$ cat src/rtl/mem_port_arbiter.sv
// -----------------------------------------------------------------------------
// mem_port_arbiter
//
// Shares one single-ported unified memory between the fetch port (if_*) and
// the data port (dm_*). One access is in flight at a time. A winner is chosen
// and issued in the same IDLE cycle. Reads then wait MEM_LAT cycles for
// mem_rdata, stores complete right away. Each access ends with a one-cycle
// ready pulse on the owning port.
//
// Ports:
//   clk, reset            clock, asynchronous active-low reset
//   if_req/if_addr        fetch request and address
//   if_rdata/if_ready     fetched word (registered) and completion pulse
//   dm_req/dm_wen/dm_addr/dm_wdata
//                         data request (load or store)
//   dm_rdata/dm_ready     load data (registered) and completion pulse
//   mem_en/mem_wen/mem_addr/mem_wdata/mem_rdata
//                         unified memory port
//   if_stall/dm_stall     pipeline freeze per port
//   dbg_state             current FSM state (IDLE/WAIT/RESP)
//
// Handshake: a requester raises req together with its address/data and holds
// them stable until it sees ready high for one cycle. The cycle after ready
// is the earliest next issue, and it is also the cycle in which the requester
// drops req or presents a new request. If req falls before ready, the access
// in flight still runs to completion and still pulses ready.
// -----------------------------------------------------------------------------
module mem_port_arbiter #(
    parameter int ADDR_W        = 32,
    parameter int DATA_W        = 32,
    parameter int MEM_LAT       = 2,
    parameter int MAX_DM_STREAK = 3
) (
    input  logic              clk,
    input  logic              reset,
    input  logic              if_req,
    input  logic [ADDR_W-1:0] if_addr,
    output logic [DATA_W-1:0] if_rdata,
    output logic              if_ready,
    input  logic              dm_req,
    input  logic              dm_wen,
    input  logic [ADDR_W-1:0] dm_addr,
    input  logic [DATA_W-1:0] dm_wdata,
    output logic [DATA_W-1:0] dm_rdata,
    output logic              dm_ready,
    output logic              mem_en,
    output logic              mem_wen,
    output logic [ADDR_W-1:0] mem_addr,
    output logic [DATA_W-1:0] mem_wdata,
    input  logic [DATA_W-1:0] mem_rdata,
    output logic              if_stall,
    output logic              dm_stall,
    output logic [1:0]        dbg_state
);

    localparam logic [1:0] IDLE = 2'd0;
    localparam logic [1:0] WAIT = 2'd1;
    localparam logic [1:0] RESP = 2'd2;

    // The counter only ever holds MEM_LAT-1.
    localparam int CNT_W = (MEM_LAT > 1) ? $clog2(MEM_LAT) : 1;
    localparam int STK_W = (MAX_DM_STREAK > 0) ? $clog2(MAX_DM_STREAK + 1) : 1;

    logic [1:0]        state;
    logic [CNT_W-1:0]  cnt;
    logic [STK_W-1:0]  streak;
    logic              owner_dm;
    logic [DATA_W-1:0] if_rdata_q;
    logic [DATA_W-1:0] dm_rdata_q;

    logic issue;
    logic grant_if;
    logic grant_dm;
    logic streak_max;

    assign streak_max = (streak == STK_W'(MAX_DM_STREAK));

    // Issue happens in the decision cycle, so mem_en is combinational. It is
    // also gated by reset so that the port is quiet while reset is asserted.
    assign issue    = (state == IDLE) && (if_req || dm_req) && reset;
    // Data wins by default. Fetch wins when it is the only requester, or when
    // data has already taken MAX_DM_STREAK grants in a row while fetch waited.
    assign grant_if = issue && if_req && (!dm_req || streak_max);
    assign grant_dm = issue && dm_req && !grant_if;

    always_comb begin
        mem_en    = issue;
        mem_wen   = 1'b0;
        mem_addr  = '0;
        mem_wdata = '0;
        if (grant_dm) begin
            mem_wen   = dm_wen;
            mem_addr  = dm_addr;
            mem_wdata = dm_wdata;
        end else if (grant_if) begin
            mem_addr  = if_addr;
        end
    end

    always_ff @(posedge clk or negedge reset) begin
        if (!reset) begin
            state      <= IDLE;
            cnt        <= '0;
            owner_dm   <= 1'b0;
            if_rdata_q <= '0;
            dm_rdata_q <= '0;
        end else begin
            case (state)
                IDLE: begin
                    if (issue) begin
                        owner_dm <= grant_dm;
                        if (grant_dm && dm_wen) begin
                            // The memory commits the write in the issue cycle.
                            state <= RESP;
                        end else begin
                            cnt   <= CNT_W'(MEM_LAT - 1);
                            state <= WAIT;
                        end
                    end
                end
                WAIT: begin
                    if (cnt == '0) begin
                        if (owner_dm) begin
                            dm_rdata_q <= mem_rdata;
                        end else begin
                            if_rdata_q <= mem_rdata;
                        end
                        state <= RESP;
                    end else begin
                        cnt <= cnt - 1'b1;
                    end
                end
                RESP: begin
                    state <= IDLE;
                end
                default: begin
                    state <= IDLE;
                end
            endcase
        end
    end

    // Counts data grants taken while a fetch was waiting. It saturates at
    // MAX_DM_STREAK and clears whenever fetch is served or nobody was waiting.
    always_ff @(posedge clk or negedge reset) begin
        if (!reset) begin
            streak <= '0;
        end else if (grant_if) begin
            streak <= '0;
        end else if (grant_dm) begin
            if (!if_req) begin
                streak <= '0;
            end else if (!streak_max) begin
                streak <= streak + 1'b1;
            end
        end
    end

    assign if_ready  = (state == RESP) && !owner_dm;
    assign dm_ready  = (state == RESP) && owner_dm;
    assign if_rdata  = if_rdata_q;
    assign dm_rdata  = dm_rdata_q;
    assign if_stall  = if_req && !if_ready;
    assign dm_stall  = dm_req && !dm_ready;
    assign dbg_state = state;

endmodule

$ cat config.mk
export PLATFORM = asap7
export DESIGN_NAME = mem_port_arbiter
export DESIGN_NICKNAME = d
export VERILOG_FILES = /design/src/rtl/mem_port_arbiter.sv
export SDC_FILE = /design/constraint.sdc
export NUM_CORES = 1
export LEC_CHECK = 0
export BUFFER_PORTS_ARGS = -buffer_cell BUFx2_ASAP7_75t_R
export CORE_ASPECT_RATIO = 0.9
export CORE_UTILIZATION = 43
export CORNER = WC
export DETAILED_ROUTE_END_ITERATION = 12
export HOLD_SLACK_MARGIN = 6.0
export PLACE_DENSITY = 0.8
export SLEW_MARGIN = 5
export SYNTH_ARGS = -nofsm -noshare
export SYNTH_HDL_FRONTEND = slang
export SYNTH_SLANG_ARGS = --single-unit
export TNS_END_PERCENT = 10
$ cat constraint.sdc
# times in ps, capacitances in fF
create_clock -name clk -period 320 [get_ports clk]
set_input_delay 32 -clock clk [delete_from_list [all_inputs] [get_ports clk]]
set_output_delay 32 -clock clk [all_outputs]
set_load 2 [all_outputs]
# --- Word-level counts from Yosys, hierarchy flattened ---
# Index checks and enable logic that the tools add are counted.
word_totals:
  output_inout_bits: 136
  regBits: 70
  elab_cells: 60
  in_bits: 133
op_classes:
  reduce_logical: 27
  eq_ne: 7
  add_sub_neg: 2
  bitwise_logic: 2
  n_mux: 16
op_table:
  columns: ["operator", "count"]
  rows:
  - ["32-bit 2-to-1 mux", 3]
  - ["2-bit 2-to-1 mux", 7]
  - ["1-bit logical AND", 11]
  - ["3-bit AND reduction", 3]
  - ["2-bit != test (second input constant)", 3]
  - ["2-bit AND reduction", 3]
  - ["1-bit zero test", 5]
  - ["2-bit equality test (second input constant)", 2]
  - ["1-bit 2-to-1 mux", 4]
  - ["2-bit one-hot mux with 2 select lines", 1]
  - ["2-bit nonzero test", 2]
  - ["3-bit != test (second input constant)", 1]
  - ["2-bit by 1-bit adder with 2-bit output (second input constant)", 1]
  - ["2-bit by 1-bit equality test with 1-bit output (second input constant)", 1]
  - ["2-bit zero test", 1]
  - ["1-bit logical OR", 2]
  - ["1-bit inverter", 2]
  - ["1-bit one-hot mux with 2 select lines", 1]
  - ["1-bit subtractor (second input constant)", 1]

# --- Longest topological paths before layout ---
# Gate-level depths: netlist of run 1.
logic_depth:
  word_depth: 11
  depth_mapped: 6
  mapped_depth_nobuf: 4

# --- Least setup slack after synthesis of run 1 ---
# No wires, ideal clock.
synth_timing:
  path_kind: "reg-to-output"
  startpoint: "register state[0], in the netlist dbg_state[0]"
  endpoint: "output mem_wdata[10]"
  stages_incl_launch_ff: 6
  arrival_ps: 323.0
  required_time_ps: 288.0
  path_buffers: 2
  path_slack_ps: -35.0
  path_cell_list: "DFFASRHQNx1 > AND3x2 > OA211x2 > BUFx6f > BUFx3 > AND2x2"
synth_via:
  elab_chain_len: 8
  word_cells_on_any_way: 9
  classes_between: "mux (1); reduce/logical (8)"
synth_rtl:
  columns: ["item", "line", "text"]
  rows:
  - ["from (decl)", "64", "logic [1:0] state;"]
  - ["from (signal assigned)", "102", "state <= IDLE;"]
  - ["from (signal assigned)", "114", "state <= RESP;"]
  - ["from (signal assigned)", "117", "state <= WAIT;"]
  - ["2-bit zero test (*)", "80", "assign issue = (state == IDLE) && (if_req || dm_req) && reset;"]
  - ["1-bit logical AND (*) (2 in a row)", "80", null]
  - ["1-bit logical AND (2 in a row)", "83", "assign grant_if = issue && if_req && (!dm_req || streak_max);"]
  - ["1-bit zero test", "84", "assign grant_dm = issue && dm_req && !grant_if;"]
  - ["1-bit logical AND (*)", "84", null]
  - ["32-bit 2-to-1 mux (*)", "91", "if (grant_dm) begin"]
  - ["to (decl)", "49", "output logic [DATA_W-1:0] mem_wdata,"]
# Mark *: on every way between the ends. The rest lies on a longest branch, timed or not.

# --- Worst setup path after layout of run 1 ---
layout_timing:
  startpoint: "register streak[0]"
  endpoint: "output mem_wdata[22]"
layout_via:
  elab_chain_len: 6
layout_rtl:
  columns: ["item", "line", "text"]
  rows:
  - ["from (decl)", "66", "logic [STK_W-1:0] streak;"]
  - ["from (signal assigned)", "154", "streak <= streak + 1'b1;"]
  - ["2-bit equality test", "76", "assign streak_max = (streak == STK_W'(MAX_DM_STREAK));"]
  - ["1-bit logical OR", "83", null]
  - ["1-bit logical AND", "83", null]
  - ["1-bit zero test", "84", null]
  - ["1-bit logical AND", "84", null]
  - ["32-bit 2-to-1 mux", "91", null]
# No other way between the ends.

==> results of run 1 <==
-- tightest hold or removal path, stage by stage --
cell and delay [ps]:
BUFx2 38, OA211x2 42, OAI21x1 14
-- how the worst max path moves through the flow --
stage                    endpoint  slack [ps]         start
floorplan           mem_wdata[10]         -31  dbg_state[0]
global placement      mem_addr[0]         -19     streak[0]
detailed placement   mem_addr[12]         -25     streak[0]
CTS                 mem_wdata[30]        -130     streak[1]
global route        mem_wdata[20]        -139     streak[0]
finish              mem_wdata[22]        -127     streak[0]
-- layout by cell type, fill, tap and decap left out, drive strengths merged, types with 2 or more instances in the layout --
cell type	count
OAI21	3
OA21	33
OR4	2
INV	78
DFFASRHQN	70
AND2	33
AND5	64
AND3	37
OA211	34
AND4	3
AO21	66
TIEHI	70
NOR2	2
BUF	351
-- layout make-up --
| class | count | area share |
|---|---|---|
| inverter | 73 | 0.0353 |
| sequential | 70 | 0.281 |
| clock inverter | 5 | 0.00418 |
| clock buffer | 11 | 0.0135 |
| tie | 70 | 0.0325 |
| tap | 84 | 0.0260 |
| timing repair buffer | 340 | 0.306 |
| multi-input combinational | 282 | 0.301 |
-- kinds of logic (layout without fill, tap and decap cells) --
family / Yosys count / count (layout)
compound gates: 139 / 139
buf+inv: 133 / 429
simple gates: 143 / 143
other cells: 1 / 70
flops: 70 / 70
-- metrics by stage --
| stage | instances | util |
|---|---|---|
| 2_1_floorplan | 555 | - |
| 3_3_place_gp | 882 | 0.604 |
| 3_5_place_dp | 882 | 0.604 |
| 4_1_cts | 934 | 0.641 |
| 5_1_grt | 935 | 0.652 |
| 6_report | 935 | 0.652 |
-- state kept, by name, indices dropped and copies added (netlist names) --
name,cells
dbg_state,2
cnt,1
owner_dm,1
streak,2
dm_rdata,32
if_rdata,32
-- synthesized netlist by cell type (all sizes together), types with 2 or more instances --
cell        n
AND2       33
AND3       37
AND4        3
AND5       64
AO21       66
BUF        60
DFFASRHQN  70
INV        73
NOR2        2
OA21       33
OA211      34
OAI21       3
OR4         2
-- per-layer routing --
| layer | track usage | up-vias |
|---|---|---|
| M5 | 0.0518 | 0 |
| M6 | 0 | 0 |
| M1 | - | 2396 |
| M7 | 0 | - |
| M3 | 0.228 | 628 |
| M2 | 0.244 | 3274 |
| M4 | 0.0400 | 172 |
-- power breakdown --
| group | switching, mW | total, mW | leakage, nW | internal [mW] |
|---|---|---|---|---|
| Sequential | 0.0298 | 0.366 | 159 | 0.336 |
| Clock | 0.0724 | 0.134 | 27.5 | 0.0616 |
| Combinational | 0.381 | 0.714 | 1000 | 0.332 |
-- timing repair --
item                                    in CTS  in global routing
endpoints found under the hold margin      108                  0
pin swaps                                    3                  9
resized for setup                           41                 57
cloned                                       0                  1
hold buffers                                36                  0
endpoints found under the setup margin     136                137
==> impl_metrics.py, run 1 <==
metrics = {
    "critical_path": {
        "slowest_delay_ps": 96,
        "startpoint_type": "flip-flop",
        "cp.depth": 5,
        "r2r_start": "dbg_state[1]",
        "crit_type": "flip-flop to output pin",
        "critical_path.max_fanout": 9,
        "cp.required_ps": 288,
        "crit_family": "flip-flops",
        "path_buf_inv": 2,
        "crit_path_cell_trace": "OR2x2, OA211x2, BUFx4f, AND2x2, BUFx3",
        "reg2reg_slack_ps": -6,
        "rr_worst_depth": 4,
        "critPathArrivalTime_ps": 415,
        "reg2reg_to": "if_rdata[17]",
        "cp_slowest_cell": "DFFASRHQNx1",
        "endpoint_kind": "output pin",
    },
    "detailed_routing": {
        "viasPerCell": 6.92,
        "wl_m4_um": 261,
        "wl_m3_um": 950,
        "wl_um": 1970,
        "drc": 0,
        "vias": 6470,
        "top_layer": "M5",
        "ant_nets": 0,
        "drt_first_pass_iters": 3,
        "drt-initial-drc-count": 147,
        "wl_m2_um": 610,
        "wl_per_cell_um": 2.11,
    },
    "floorplanning": {
        "die_w_um": 14.8,
        "coreArea_um2": 145,
        "die-area_um2": 199,
        "row_count": 42,
        "pin_count": 269,
        "initial_core_util": 0.437,
        "die_h_um": 13.5,
    },
    "synth": {
        "ys_seq_elements": 70,
        "yosysUniqueCellTypes": 25,
        "avgSynthCellArea_um2": 0.130,
        "syn_inst": 486,
        "synth-async-reset-ratio": 1.00,
        "synthXorXnorAreaFrac": 0,
        "yosys.area_share.simple": 0.229,
        "synth_compound_area_frac": 0.221,
        "synth_flop_cell": "DFFASRHQNx1",
        "synth_area_leaders": "DFFASRHQNx1 42%, AND5x1 12%, AO21x1 9.1%, OA211x2 6.3%, OA21x2 5.3%",
        "synth_fa_ha_area_frac": 0,
        "yosysWarnings": 1,
        "synth_comb_area_leader": "simple AND/OR/NAND/NOR gates",
        "yosysTopAreaCell": "DFFASRHQNx1",
        "yosys.area.top_type_share": 0.420,
        "synthesis.area_um2": 63.1,
        "ys_seq_area_frac": 0.420,
    },
    "finish": {
        "num_antenna_cells": 0,
        "drive_above_1_share": 0.546,
        "area_growth_pct": 49.3,
        "nets": 979,
        "fill_cells": 746,
        "final_area_um2": 94.3,
        "seqCellArea_um2": 26.5,
        "multi_input_area_um2": 28.4,
    },
    "cts": {
        "cts_root_buffer": "BUFx4",
        "postCtsSetupBuffers": 0,
        "clk_latency_ps": 89,
        "cts_sinks": 70,
        "clockBufferDepth": 2,
        "clk_pin_slew_worst_paths_ps": 34,
        "htree_levels": 3,
        "cts_tree": "done",
        "cts-buffers-inserted": 9,
    },
    "timing": {
        "worst_hold_slack_ps": 11.0,
        "skew_ps": 4.92,
        "fmax_mhz": 2240,
        "tightest_slew_ps": 214,
        "slew-limit-headroom": 0.330,
        "min_period_ps": 447,
        "setup_viol": 126,
        "finalCritPeriodShare": 1.40,
        "final_max_slew_viol_count": 0,
        "hold_viol_final": 0,
        "rsz0062_at_grt": "yes",
        "worst_slack_ps": -127,
        "fin_setup_tns_ps": -8301,
    },
    "global_routing": {
        "grt_pass1_wl_um": 2950,
        "grt_pass1_vias": 6071,
        "grt_util_all_layers": 0.115,
        "grt-ovfl-total": 0,
        "grt_max_degree": 71,
    },
    "worst_hold_path": {
        "worstHoldPathCells": 3,
        "hold_end": "dbg_state[0]",
        "min-delay-start": "dm_req",
        "min_path_type": "input pin to flip-flop",
    },
    "power": {
        "report.power.total_mw": 1.21,
        "p_per_area_nw_per_um2": 12900,
        "p_leak_nw": 1190,
        "irDropWorstVdd_mv": 5.74,
    },
    "placed_design": {
        "routabilityCongestion": 0.565,
        "dp_hpwl_um": 1450,
        "port_buffers": 268,
        "post-place-ws_ps": -24.7,
        "placed_area_um2": 87.3,
    },
    "flow_run": {
        "drv_cap": 0,
    },
    "outcome": {
        "violations": "setup timing",
        "status": "complete, but fails checks",
    },
}
No activity file was read; power rests on OpenSTA's default activity.
==> run 2: changes to the inputs <==
--- a/config.mk
+++ b/config.mk
@@ -10,6 +10,7 @@
 export CORE_UTILIZATION = 43
 export CORNER = WC
 export DETAILED_ROUTE_END_ITERATION = 12
+export GPL_TIMING_DRIVEN = 0
 export HOLD_SLACK_MARGIN = 6.0
 export PLACE_DENSITY = 0.8
 export SLEW_MARGIN = 5
==> run 2 against run 1 <==
Effect of this change: the run still ends with setup timing unresolved; critical path depth unchanged; count of clock-buffer cells in the layout rose by 1; sequential power up 1%; largest cell class unchanged; utilization is 5.2 points higher.
==> impl_metrics.py, run 2 (synthesized netlist as in run 1, its figures left out) <==
metrics = {
    "outcome": {
        "status": "complete, but fails checks",
        "violations": "setup timing",
    },
    "floorplanning": {
        "row_count": 42,
        "initial_core_util": 0.437,
        "pin_count": 269,
        "die-area_um2": 199,
        "die_w_um": 14.8,
        "die_h_um": 13.5,
        "coreArea_um2": 145,
    },
    "finish": {
        "num_antenna_cells": 0,
        "area_growth_pct": 61.3,
        "final_cell_count_no_fill": 980,
        "finish.utilization": 0.705,
        "drive_above_1_share": 0.567,
        "fill_cells": 713,
        "nets": 1024,
        "final_area_um2": 102,
        "final_common_cell": "BUFx2",
        "final_cell_mix": "273 x BUFx2, 70 x DFFASRHQNx1, 70 x TIEHIx1",
    },
    "global_routing": {
        "grt_util_all_layers": 0.128,
        "grt_max_degree": 27,
        "grt-ovfl-total": 0,
        "grt_pass1_wl_um": 3270,
        "grt_pass1_vias": 6488,
    },
    "detailed_routing": {
        "viasPerCell": 7.02,
        "vias": 6884,
        "drt-initial-drc-count": 188,
        "drc": 0,
        "wl_m4_um": 299,
        "wl_per_cell_um": 2.26,
        "drt_first_pass_iters": 4,
        "ant_nets": 0,
        "wl_m2_um": 728,
        "wl_um": 2210,
        "wl_m3_um": 1030,
    },
    "timing": {
        "rsz0062_at_grt": "yes",
        "worst_slack_ps": -137,
        "final_max_slew_viol_count": 0,
        "min_period_ps": 457,
        "fmax_mhz": 2190,
        "fin_setup_tns_ps": -11578,
        "tightest_slew_ps": 177,
        "hold_viol_final": 0,
        "setup_viol": 133,
        "worst_hold_slack_ps": 9.41,
        "skew_ps": 5.68,
        "slew-limit-headroom": 0.447,
        "finalCritPeriodShare": 1.43,
    },
    "critical_path": {
        "cp.required_ps": 288,
        "startpoint_type": "flip-flop",
        "crit_type": "flip-flop to output pin",
        "endpoint_kind": "output pin",
        "critical_path.max_fanout": 10,
        "critPathArrivalTime_ps": 425,
    },
    "power": {
        "irDropWorstVdd_mv": 7.05,
        "p_per_area_nw_per_um2": 12700,
        "p_leak_nw": 1410,
    },
    "worst_hold_path": {
        "min_path_type": "input pin to async pin",
    },
    "placed_design": {
        "routabilityCongestion": 0.577,
        "placed_area_um2": 88.8,
        "placed_cells": 908,
        "dp_hpwl_um": 1630,
        "port_buffers": 267,
    },
    "cts": {
        "cts_root_buffer": "BUFx4",
        "cts_tree": "done",
        "clk_pin_slew_worst_paths_ps": 35,
        "clockBufferDepth": 2,
        "cts-buffers-inserted": 9,
        "cts_sinks": 70,
        "htree_levels": 3,
        "clk_latency_ps": 92,
    },
    "flow_run": {
        "drv_cap": 0,
    },
}
==> run 2: cell types whose count changed in the layout (fill, tap and decap cells not counted), sizes merged <==
cell | previous run | this run
BUF | 351 | 396
OA211 | 34 | 35
INV | 78 | 77
==> run 2: worst paths after layout <==
path | depth (start not counted) | slack [ps] | end | startpoint
min | 3 | 9 | if_rdata[6] | reset
max | 5 | -137 | mem_addr[26] | streak[0]
min reg2reg | 2 | 102 | if_rdata[18] | if_rdata[18]
max in group asynchronous | 3 | 259 | if_rdata[21] | reset
max reg2reg | 4 | -51 | if_rdata[12] | owner_dm
min in group clk | 4 | 13 | dbg_state[0] | dm_wen
==> run 2: what timing repair did <==
item,in CTS,in global routing
setup endpoints to repair,139,137
setup buffers,13,0
pin swaps,4,7
hold buffers,37,0
resized for setup,135,59
cloned,7,0
hold endpoints to repair,93,0
==> run 2: layout make-up <==
cell class	count	area, um^2	area share
clock inverter	4	0.321	0.00315
buffer	59	5.58	0.0548
multi-input combinational	283	30.4	0.298
clock buffer	12	1.50	0.0147
timing repair buffer	325	28.7	0.282
inverter	73	3.32	0.0326
tie	70	3.06	0.0301
tap	84	2.45	0.0241
sequential	70	26.5	0.261
==> run 2: metal layers <==
| metal | share of wire | track usage | vias up |
|---|---|---|---|
| M1 | - | - | 2489 |
| M3 | 0.47 | 0.248 | 672 |
| M2 | 0.33 | 0.285 | 3553 |
| M6 | 0 | 0 | 0 |
| M4 | 0.14 | 0.0434 | 170 |
| M5 | 0.068 | 0.0549 | 0 |
| M7 | 0 | 0 | - |
==> run 2: stage by stage <==
stage          worst slack (ps)  power, mW
2_1_floorplan             -30.8      0.834
5_1_grt                    -149       1.34
3_5_place_dp               -132       1.06
3_3_place_gp               -266       1.05
4_1_cts                    -136       1.27
6_report                   -137       1.30
==> run 2: power by group <==
group / total, mW / leakage, nW / switching (mW) / internal, mW
sequential: 0.371 / 159 / 0.0350 / 0.336
combinational: 0.781 / 1220 / 0.403 / 0.377
clock: 0.146 / 31.6 / 0.0733 / 0.0726
total: 1.30 / 1410 / 0.511 / 0.785
==> run 2: worst max-delay path, stage by stage, from the launching register on <==
cell         delay, ps
DFFASRHQNx1        104
OR2x2               57
BUFx3               46
OA211x2             55
OA21x2              37
BUFx2               33
==> run 3: changes to the inputs <==
--- a/config.mk
+++ b/config.mk
@@ -5,14 +5,15 @@
 export SDC_FILE = /design/constraint.sdc
 export NUM_CORES = 1
 export LEC_CHECK = 0
+export ABC_AREA = 1
 export BUFFER_PORTS_ARGS = -buffer_cell BUFx2_ASAP7_75t_R
 export CORE_ASPECT_RATIO = 0.9
-export CORE_UTILIZATION = 43
+export CORE_UTILIZATION = 41
 export CORNER = WC
 export DETAILED_ROUTE_END_ITERATION = 12
 export GPL_TIMING_DRIVEN = 0
 export HOLD_SLACK_MARGIN = 6.0
-export PLACE_DENSITY = 0.8
+export PLACE_DENSITY = 0.79
 export SLEW_MARGIN = 5
 export SYNTH_ARGS = -nofsm -noshare
 export SYNTH_HDL_FRONTEND = slang
==> run 3 against run 2 <==
Effect of this change: highest routed layer unchanged; largest cell class unchanged; the flow still finishes with violations (setup timing); die area is 6.9% lower; critical endpoint is now mem_addr[21]; critical path type unchanged; sequential cell count stayed put; sequential power is 10% higher; largest power group unchanged; register-to-register slack worse by 5 ps.
==> impl_metrics.py, run 3 <==
metrics = {
    "placed_design": {
        "dp_hpwl_um": 1330,
        "placed_area_um2": 81.2,
        "post-place-ws_ps": -120,
        "routabilityCongestion": 0.638,
        "port_buffers": 268,
        "placed_cells": 813,
    },
    "power": {
        "p_leak_nw": 1250,
        "p_per_area_nw_per_um2": 13200,
        "report.power.total_mw": 1.22,
        "irDropWorstVdd_mv": 4.16,
    },
    "global_routing": {
        "grt-ovfl-total": 0,
        "grt_max_degree": 31,
        "grt_pass1_vias": 5568,
        "grt_util_all_layers": 0.111,
        "grt_pass1_wl_um": 2690,
    },
    "critical_path": {
        "startpoint": "dbg_state[0]",
        "r2r_start": "dbg_state[1]",
        "crit_end": "mem_addr[21]",
        "cp_slowest_cell": "DFFASRHQNx1",
        "reg2reg_slack_ps": -56,
        "reg2reg_to": "dm_rdata[9]",
        "crit_path_cell_trace": "AND4x2, AND2x4, BUFx6f, AO22x2, BUFx6f",
        "critical_path.max_fanout": 10,
        "slowest_delay_ps": 109,
        "cpMostUsedCell": "BUFx6f",
        "startpoint_type": "flip-flop",
        "rr_worst_depth": 8,
        "endpoint_kind": "output pin",
        "cp.required_ps": 288,
        "critPathArrivalTime_ps": 425,
        "crit_type": "flip-flop to output pin",
    },
    "timing": {
        "slew-limit-headroom": 0.495,
        "finalCritPeriodShare": 1.43,
        "min_period_ps": 457,
        "final_max_slew_viol_count": 0,
        "skew_ps": 5.02,
        "fmax_mhz": 2190,
        "hold_viol_final": 0,
        "tightest_slew_ps": 162,
        "worst_slack_ps": -137,
        "rsz0062_at_grt": "yes",
        "setup_viol": 141,
    },
    "detailed_routing": {
        "ant_nets": 0,
        "drc": 0,
        "wl_per_cell_um": 1.91,
        "wl_m2_um": 544,
        "drt_first_pass_iters": 3,
        "wl_um": 1740,
        "wl_m4_um": 272,
        "wl_m3_um": 774,
        "drt-initial-drc-count": 82,
        "viasPerCell": 5.99,
        "vias": 5469,
    },
    "finish": {
        "final_common_cell": "BUFx2",
        "area_growth_pct": 68.1,
        "finish.utilization": 0.706,
        "drive_above_1_share": 0.537,
        "final_cell_mix": "305 x BUFx2, 71 x INVx1, 70 x DFFASRHQNx1, 70 x TIEHIx1, 66 x AO21x1",
        "seqCellArea_um2": 26.5,
        "fill_cells": 635,
        "final_area_um2": 93.1,
        "multi_input_area_um2": 22.4,
        "final_cell_count_no_fill": 913,
        "num_antenna_cells": 0,
        "nets": 962,
    },
    "floorplanning": {
        "pin_count": 269,
        "coreArea_um2": 132,
        "row_count": 40,
        "die_w_um": 14.3,
        "die-area_um2": 186,
        "initial_core_util": 0.420,
        "die_h_um": 13.0,
    },
    "synth": {
        "yosysMostFrequentCell": "INVx1",
        "yosys.area.top_type_share": 0.479,
        "ys_seq_elements": 70,
        "syn_inst": 394,
        "yosysWarnings": 1,
        "yosysTopAreaCell": "DFFASRHQNx1",
        "avgSynthCellArea_um2": 0.141,
        "ys_seq_area_frac": 0.479,
        "synth_flop_cell": "DFFASRHQNx1",
        "synth_area_leaders": "DFFASRHQNx1 48%, NOR2x1 11%, AO21x1 10%, AO22x2 7.9%, INVx1 5.6%",
        "yosysUniqueCellTypes": 24,
        "synth-async-reset-ratio": 1.00,
        "synthTopCellsByCount": "71 x INVx1, 70 x DFFASRHQNx1, 68 x NOR2x1",
        "synthesis.area_um2": 55.4,
    },
    "cts": {
        "cts-buffers-inserted": 9,
        "clk_pin_slew_worst_paths_ps": 34,
        "clockBufferDepth": 2,
        "cts_tree": "done",
        "htree_levels": 3,
        "cts_sinks": 70,
        "clk_latency_ps": 90,
        "cts_root_buffer": "BUFx4",
    },
    "outcome": {
        "violations": "setup timing",
        "status": "complete, but fails checks",
    },
    "flow_run": {
        "drv_cap": 0,
    },
    "worst_hold_path": {
        "min_path_type": "input pin to async pin",
    },
}
## run 3: power by group
part	leakage [nW]	internal [mW]	switching (mW)
Combinational	1060	0.363	0.316
Clock	27.8	0.0632	0.0723
Sequential	159	0.334	0.0742
## run 3: layer usage
layer | track usage | vias to the layer above | part of all wire
M5 | 0.0547 | 0 | 0.088
M1 | - | 2059 | -
M4 | 0.0756 | 155 | 0.16
M7 | 0 | - | 0
M3 | 0.210 | 525 | 0.44
M6 | 0 | 0 | 0
M2 | 0.213 | 2730 | 0.31
## run 3: worst min path at each step
stage	from	to	cells past startpoint
after CTS	reset	dm_rdata[22]	4
after floorplan	reset	cnt	0
final	reset	dm_rdata[22]	4
after global placement	mem_rdata[23]	dm_rdata[23]	2
after detailed placement	reset	if_rdata[14]	1
after global routing	reset	dm_rdata[22]	4
## run 3: cell type report
class | instances | area share
Timing Repair Buffer | 356 | 0.312
Sequential cell | 70 | 0.285
Multi-Input combinational cell | 223 | 0.240
Buffer | 26 | 0.0496
Inverter | 73 | 0.0349
Tie cell | 70 | 0.0329
Tap cell | 80 | 0.0251
Clock buffer | 11 | 0.0139
Clock inverter | 4 | 0.00595
## run 3: cell families after synthesis
kind of cell    share of synthesized area
buf+inv                             0.124
compound gates                      0.206
flops                               0.479
other cells                      0.000790
simple gates                        0.189
## run 3: repair_timing
item	CTS	global route
setup buffers	6	6
hold buffers	73	0
hold endpoints to repair	92	0
setup endpoints to repair	142	141
gates cloned	0	1
pin swaps	11	26
gates resized for setup	88	27
## run 3: critical path, delay by kind of cell (launching register included)
family / cells / cell delay (ps)
buffers and inverters: 2 / 59
AO/OA/AOI/OAI: 1 / 35
AND/OR/NAND/NOR: 2 / 129
flip-flops: 1 / 109
## run 3: metrics by stage
| stage | hold WS (ps) | TNS (ps) |
|---|---|---|
| CTS | 12.1 | -11747 |
| floorplan | 3.75 | -2476 |
| finish | 16.7 | -11837 |
| global placement | 70.1 | -19453 |
| detailed placement | 56.1 | -9752 |
| global route | 14.5 | -13567 |
